File: config.mk
export PLATFORM = asap7
export DESIGN_NAME = mux_wr_arbiter
export DESIGN_NICKNAME = d
export VERILOG_FILES = /design/src/rtl/mux_wr_arbiter.sv
export SDC_FILE = /design/constraint.sdc
export NUM_CORES = 1
export LEC_CHECK = 0
export ABC_AREA = 1
export ABC_CLOCK_PERIOD_IN_PS = 800
export BUFFER_PORTS_ARGS = -buffer_cell BUFx2_ASAP7_75t_R
export CAP_MARGIN = 20
export CELL_PAD_IN_SITES_DETAIL_PLACEMENT = 1
export CELL_PAD_IN_SITES_GLOBAL_PLACEMENT = 1
export CORE_MARGIN = 0.5
export CORE_UTILIZATION = 35
export CORNER = TC
export DETAILED_ROUTE_END_ITERATION = 8
export PLACE_DENSITY_LB_ADDON = 0.1
export SETUP_SLACK_MARGIN = 15.0
export SYNTH_ARGS = -nofsm -noshare
export SYNTH_HDL_FRONTEND = slang
export SYNTH_SLANG_ARGS = --single-unit
File: constraint.sdc
# times in ps, capacitances in fF
create_clock -name clk -period 800 [get_ports clk]
set_clock_uncertainty 15 [all_clocks]
set_input_delay 80 -clock clk [delete_from_list [all_inputs] [get_ports clk]]
set_output_delay 80 -clock clk [all_outputs]
set_load 0.5 [all_outputs]
File: src/rtl/mux_wr_arbiter.sv
// Round-robin write-back arbiter for seven sources sharing one register-bank
// write port. A grant opens a write window of WR_CYCLES cycles during which
// mux_sel/wr_addr are frozen. The next winner is chosen on the last window
// cycle, so back-to-back windows have no idle bubble.
module mux_wr_arbiter #(
  parameter int unsigned WR_CYCLES = 1
) (
  input  logic        clk,
  input  logic        reset,
  input  logic [6:0]  req,
  input  logic [34:0] wr_addr_i,
  output logic [6:0]  gnt,
  output logic [2:0]  mux_sel,
  output logic        reg_write,
  output logic [4:0]  wr_addr,
  output logic        busy
);

  typedef enum logic [0:0] {StIdle, StWrite} state_e;

  state_e      state_q, state_d;
  logic [1:0]  cnt_q, cnt_d;      // window cycles left after the current one
  logic [2:0]  rr_ptr_q, rr_ptr_d;
  logic [6:0]  gnt_q, gnt_d;
  logic [2:0]  sel_q, sel_d;
  logic [4:0]  addr_q, addr_d;
  logic        rw_q, rw_d;

  // Slot 7 is padding so an 8-entry index never runs off the end.
  logic [7:0][4:0] src_addr;
  assign src_addr = {5'd0, wr_addr_i};

  logic        win_found;
  logic [2:0]  win_idx;
  logic [3:0]  scan_idx;

  // Pick the first requester at or above rr_ptr, wrapping 6 -> 0.
  always_comb begin
    win_found = 1'b0;
    win_idx   = 3'd0;
    scan_idx  = 4'd0;
    for (int j = 0; j < 7; j++) begin
      scan_idx = {1'b0, rr_ptr_q} + 4'(j);
      if (scan_idx >= 4'd7) begin
        scan_idx = scan_idx - 4'd7;
      end
      if (!win_found && req[scan_idx[2:0]]) begin
        win_found = 1'b1;
        win_idx   = scan_idx[2:0];
      end
    end
  end

  // Next-state: hold the window, or arbitrate when idle / on the final window cycle.
  always_comb begin
    state_d  = state_q;
    cnt_d    = cnt_q;
    rr_ptr_d = rr_ptr_q;
    gnt_d    = 7'd0;
    sel_d    = sel_q;
    addr_d   = addr_q;
    rw_d     = rw_q;

    unique case (state_q)
      StIdle:  rw_d = 1'b0;
      StWrite: begin
        if (cnt_q != 2'd0) begin
          cnt_d = cnt_q - 2'd1;
        end else if (!win_found) begin
          state_d = StIdle;
          rw_d    = 1'b0;
        end
      end
      default: state_d = StIdle;
    endcase

    if (win_found && (state_q == StIdle || cnt_q == 2'd0)) begin
      state_d  = StWrite;
      cnt_d    = 2'(WR_CYCLES - 1);
      gnt_d    = 7'd1 << win_idx;
      sel_d    = win_idx;
      addr_d   = src_addr[win_idx];
      // Register 0 is hardwired; the window still runs but never writes.
      rw_d     = |src_addr[win_idx];
      rr_ptr_d = (win_idx == 3'd6) ? 3'd0 : win_idx + 3'd1;
    end
  end

  // State and output registers; reset aborts any window in flight.
  always_ff @(posedge clk or negedge reset) begin
    if (!reset) begin
      state_q  <= StIdle;
      cnt_q    <= 2'd0;
      rr_ptr_q <= 3'd0;
      gnt_q    <= 7'd0;
      sel_q    <= 3'd0;
      addr_q   <= 5'd0;
      rw_q     <= 1'b0;
    end else begin
      state_q  <= state_d;
      cnt_q    <= cnt_d;
      rr_ptr_q <= rr_ptr_d;
      gnt_q    <= gnt_d;
      sel_q    <= sel_d;
      addr_q   <= addr_d;
      rw_q     <= rw_d;
    end
  end

  assign gnt       = gnt_q;
  assign mux_sel   = sel_q;
  assign wr_addr   = addr_q;
  assign reg_write = rw_q;
  assign busy      = (state_q == StWrite);

endmodule

Word level (Yosys, flattened, before mapping)
Index checks and enable logic that the tools add are counted.
Operators by class
  add/sub/neg operators: 15
  reductions and logical operators: 21
  magnitude comparators: 15
  bitwise gates (word level): 1
  mux-type cells: 50
  eq/ne operators: 3
  shift-type cells: 1
Operators by type and width (count)
  3-bit 2-to-1 mux: 15
  3-bit by 4-bit < comparator with 1-bit output, second input constant: 8
  4-bit by 3-bit greater-or-equal comparator with 1-bit output, second input constant: 6
  1-bit binary-select mux with 3-bit select: 7
  1-bit 2-to-1 mux: 21
  3-bit subtractor, second input constant: 7
  5-bit binary-select mux with 3-bit select: 1
  3-bit by 3-bit adder with 4-bit output, second input constant: 3
  3-bit by 2-bit adder with 4-bit output, second input constant: 2
  1-bit logical AND: 7
  7-bit 2-to-1 mux: 1
  1-bit by 3-bit left shift with 7-bit output, first input constant: 1
  1-bit logical NOT: 6
  2-bit 2-to-1 mux: 3
  3-bit by 2-bit != test with 1-bit output, second input constant: 2
  2-bit nonzero test: 3
  5-bit 2-to-1 mux: 1
  5-bit OR reduction: 1
  3-bit by 1-bit adder with 4-bit output, second input constant: 1
  2-bit AND reduction: 2
  3-bit by 1-bit adder with 3-bit output, second input constant: 1
  3-bit == test, second input constant: 1
  3-bit greater-or-equal comparator, second input constant: 1
  2-bit logical NOT: 1
  other kinds (4): 4
Storage, ports and cells
  output and inout bits: 17
  bits in registers: 22
  bits of input ports: 44
  logic and storage cells: 113

Depth between registers and ports, before layout
  depth in word-level cells: 27
  depth in mapped cells: 22
  gate-level depth less buffers: 21

Worst setup path after synthesis
No wires, ideal clock.
  kind: reg-to-reg
  from: register rr_ptr_q[2]
  to: register rw_q, in the netlist reg_write
  arrival: 511.3 ps
  path slack: 246.9 ps
  path buffers: 2
  setup time: 26.8 ps
  stages on the path, launching flop included: 20
  period minus slack after synthesis: 553.1 ps
  required time: 758.2 ps
  cells stage by stage: DFFASRHQNx1 > BUFx6f > XNOR2x1 > AOI21x1 > AOI21x1 > INVx1 > OAI21x1 > AOI21x1 > NAND3x2 > NOR2x2 > NAND2x1 > NOR3x1 > BUFx3 > NOR3x1 > OAI21x1 > AOI21x1 > NOR2x1 > NAND2x1 > NOR2x1 > OAI21x1
Between the ends
  cells in the longest elaborated chain, start to end: 27
  elaborated cells between the ends (all ways): 75
  those cells by class: add/sub (13); order compare (7); eq/ne (2); mux (38); reduce/logical (15)
Ends and longest elaborated chain
  start, declared: RTL line 23  | logic [2:0] rr_ptr_q, rr_ptr_d;
  start signal, assigned: RTL line 102  | rr_ptr_q <= rr_ptr_d;
  branches (longest 27 deep; another with 3-bit by 1-bit adder with 4-bit output)
  end signal, assigned: RTL line 106  | rw_q <= rw_d;
  end, declared: RTL line 27  | logic rw_q, rw_d;
Parallel ways; which one is timed is not known. The select of a mux whose other input is x is not followed.
A chain may end at the register's enable or synchronous reset.

Final worst setup path
Same ends and word-level chain as after synthesis.

==> flow_summary.ini <==
[sta]
drv_slew = 0
setup_tns_ps = 0
timing.fmax_mhz = 1473
hold_viol_final = 0
rsz0062_at_grt = false
holdWs_ps = 21.92
finalCritPeriodShare_pct = 84.84
tightest_slew_ps = 177.7
min_period_ps = 678.7
setup-violations-final = 0
slew_headroom_pct = 44.46

[route]
dr_wl_m4_um = 42
routedWlPerCell_um = 1.804
m2_length_um = 490
first_iter_violations = 38
ant_nets = 0
wl_m3_um = 496
post-route-drc-count = 0
vias_per_cell = 6.155
drt_first_pass_iters = 3
wirelength_um = 1048
vias = 3576

[clock_tree]
cts_resized = 0
clockBufferDepth = 2
htreeDepth = 1
cts_buffers = 3
cts-root-buf = BUFx4
clock_latency_ps = 52
cts_hold_buf = 0
path_clk_slew_ps = 24
postCtsSetupBuffers = 0
cts_tree = built
clock_sinks = 22

[grt]
overflow = 0
track_usage_pct = 8.633
grt_max_degree = 23
grt_pass1_wl_um = 1709
grt_pass1_vias = 3575

[logic_synthesis]
synth_ff_type = DFFASRHQNx1
syn_area_um2 = 45.93
synth_area_per_cell_um2 = 0.1083
syn_inst = 424
async_flop_share_pct = 100.0
yosysUniqueCellTypes = 36
ys_ff_latch = 22
synth_warnings = 1
ys_seq_area_share_pct = 18.16

[critical_path]
crit_family = simple AND/OR/NAND/NOR gates
worst-path-buf-inv = 3
path_max_fanout = 16
path_cells = NOR2x2 -> INVx1 -> NAND2x1 -> NOR2x1 -> INVx1 -> AOI21x1 -> NAND2x1 -> AOI21x1 -> NAND3x2 -> NOR2x2 -> AND2x4 -> AND3x1 -> NOR2x2 -> INVx4 -> OAI21x1 -> AOI21x1 -> NOR2x1 -> NAND2x1 -> NOR2x1 -> OAI21x1
slowest_stage = DFFASRHQNx1
cp_slowest_stage_delay_ps = 126
crit_required_ps = 820
start_kind = register
critPathKind = register to register
crit_arrival_ps = 699
end_kind = register

[floorplanning]
ioPinCount = 61
die_w_um = 12.46
coreArea_um2 = 129.2
die-area_um2 = 155.1
start_util_pct = 35.55
die_h_um = 12.46
row_count = 42

[worst_hold_path]
hold_class = input port to asynchronous set/reset pin

[finish]
fillers = 895
finish.instance_area_um2 = 52.95
ff_latch_area_um2 = 8.340
syn_to_final_growth_pct = 15.30
antennaDiodeCount = 0
layout.nets = 542
drive_gt1_share_pct = 22.74
multi_input_area_um2 = 32.09

[flow_run]
drv_cap = 0

[place]
place_area_um2 = 52.47
hpwlAfterDp_um = 882.2
gp_congestion = 0.5441
port_buffers = 60

[outcome]
outcome = finished, final reports clean
-- per-layer routing --
layer | vias up | part of all wire (%) | global-route usage (%)
M5 | 0 | 1.8 | 1.407
M7 | - | 0 | 0
M2 | 1930 | 47 | 22.50
M3 | 143 | 47 | 17.08
M6 | 0 | 0 | 0
M1 | 1463 | - | -
M4 | 40 | 4.0 | 0.7638
-- layout by cell type (no fill, tap or decap), types with 12 or more instances in the layout --
cell type / count
INVx1: 84
BUFx2: 60
NAND2x1: 53
NOR2x1: 53
AOI21x1: 43
OAI21x1: 31
AO21x1: 28
DFFASRHQNx1: 22
TIEHIx1: 22
NOR3x1: 16
AND2x2: 12
-- path summary, 6_finish.rpt --
check	startpoint	end	slack, ps	depth (start not counted)
max in group asynchronous	reset	rr_ptr_q[0]	724	1
worst max-delay path	rr_ptr_q[2]	reg_write	121	20
min in group clk	mux_sel[0]	mux_sel[0]	44	1
worst max register to register	rr_ptr_q[2]	reg_write	121	20
worst min-delay path	reset	mux_sel[1]	22	1
worst min register to register	mux_sel[0]	mux_sel[0]	44	1
-- cell families (layout without fill, tap and decap cells) --
group / count (synthesis) / in the layout / share of synthesized area (%)
DFF: 22 / 22 / 18.16
AOI/OAI and AO/OA: 123 / 123 / 30.03
buffers and inverters: 104 / 156 / 11.87
xor gates and xnor gates: 4 / 4 / 1.429
and+or+nand+nor: 170 / 170 / 38.41
other: 1 / 22 / 0.09524
-- cell usage after synthesis, drive strengths merged (2+ instances only) --
cell type | instances | area share (%)
AND2 | 14 | 2.9
AND3 | 10 | 1.9
AO21 | 28 | 5.3
AOI21 | 43 | 11
AOI211 | 3 | 1.1
BUF | 15 | 3.2
DFFASRHQN | 22 | 18
INV | 89 | 8.7
NAND2 | 56 | 11
NAND3 | 9 | 3.7
NOR2 | 59 | 12
NOR3 | 16 | 5.6
OA21 | 11 | 2.4
OAI21 | 31 | 7.9
OAI22 | 3 | 0.95
OR3 | 4 | 0.76
XNOR2 | 2 | 0.73
XOR2 | 2 | 0.70
-- worst register-to-register path, stage by stage (launching register included) --
cell and delay, ps:
DFFASRHQNx1 126, NOR2x2 50, INVx1 37, NAND2x1 25, NOR2x1 23, INVx1 14, AOI21x1 14, NAND2x1 16
AOI21x1 39, NAND3x2 30, NOR2x2 24, AND2x4 28, AND3x1 31, NOR2x2 47, INVx4 40, OAI21x1 22
AOI21x1 16, NOR2x1 20, NAND2x1 19, NOR2x1 13, OAI21x1 12
-- registers in the layout (all words and copies together), names as in the netlist --
name	flops
mux_sel	3
rr_ptr_q	3
wr_addr	5
gnt	7
reg_write	1
cnt_q	2
busy	1
-- through the flow --
stage	instances	setup WS (ps)	util, %
floorplan	445	246.9	-
global placement	577	121.6	40.61
detailed placement	577	123.4	40.61
CTS	581	124.5	40.98
global route	581	90.66	40.98
finish	581	121.3	40.98
-- cell type report --
| class | instances | area share [%] |
|---|---|---|
| tie cells | 22 | 1.817 |
| well taps | 84 | 4.626 |
| inverters | 89 | 7.544 |
| flip-flops and latches | 22 | 15.75 |
| repair buffers | 63 | 8.755 |
| clock buffers | 4 | 0.9086 |
| multi-input cells | 297 | 60.60 |
Power is not shown: default switching activity piles up to over one toggle a cycle in this logic, so the estimate is an artifact.
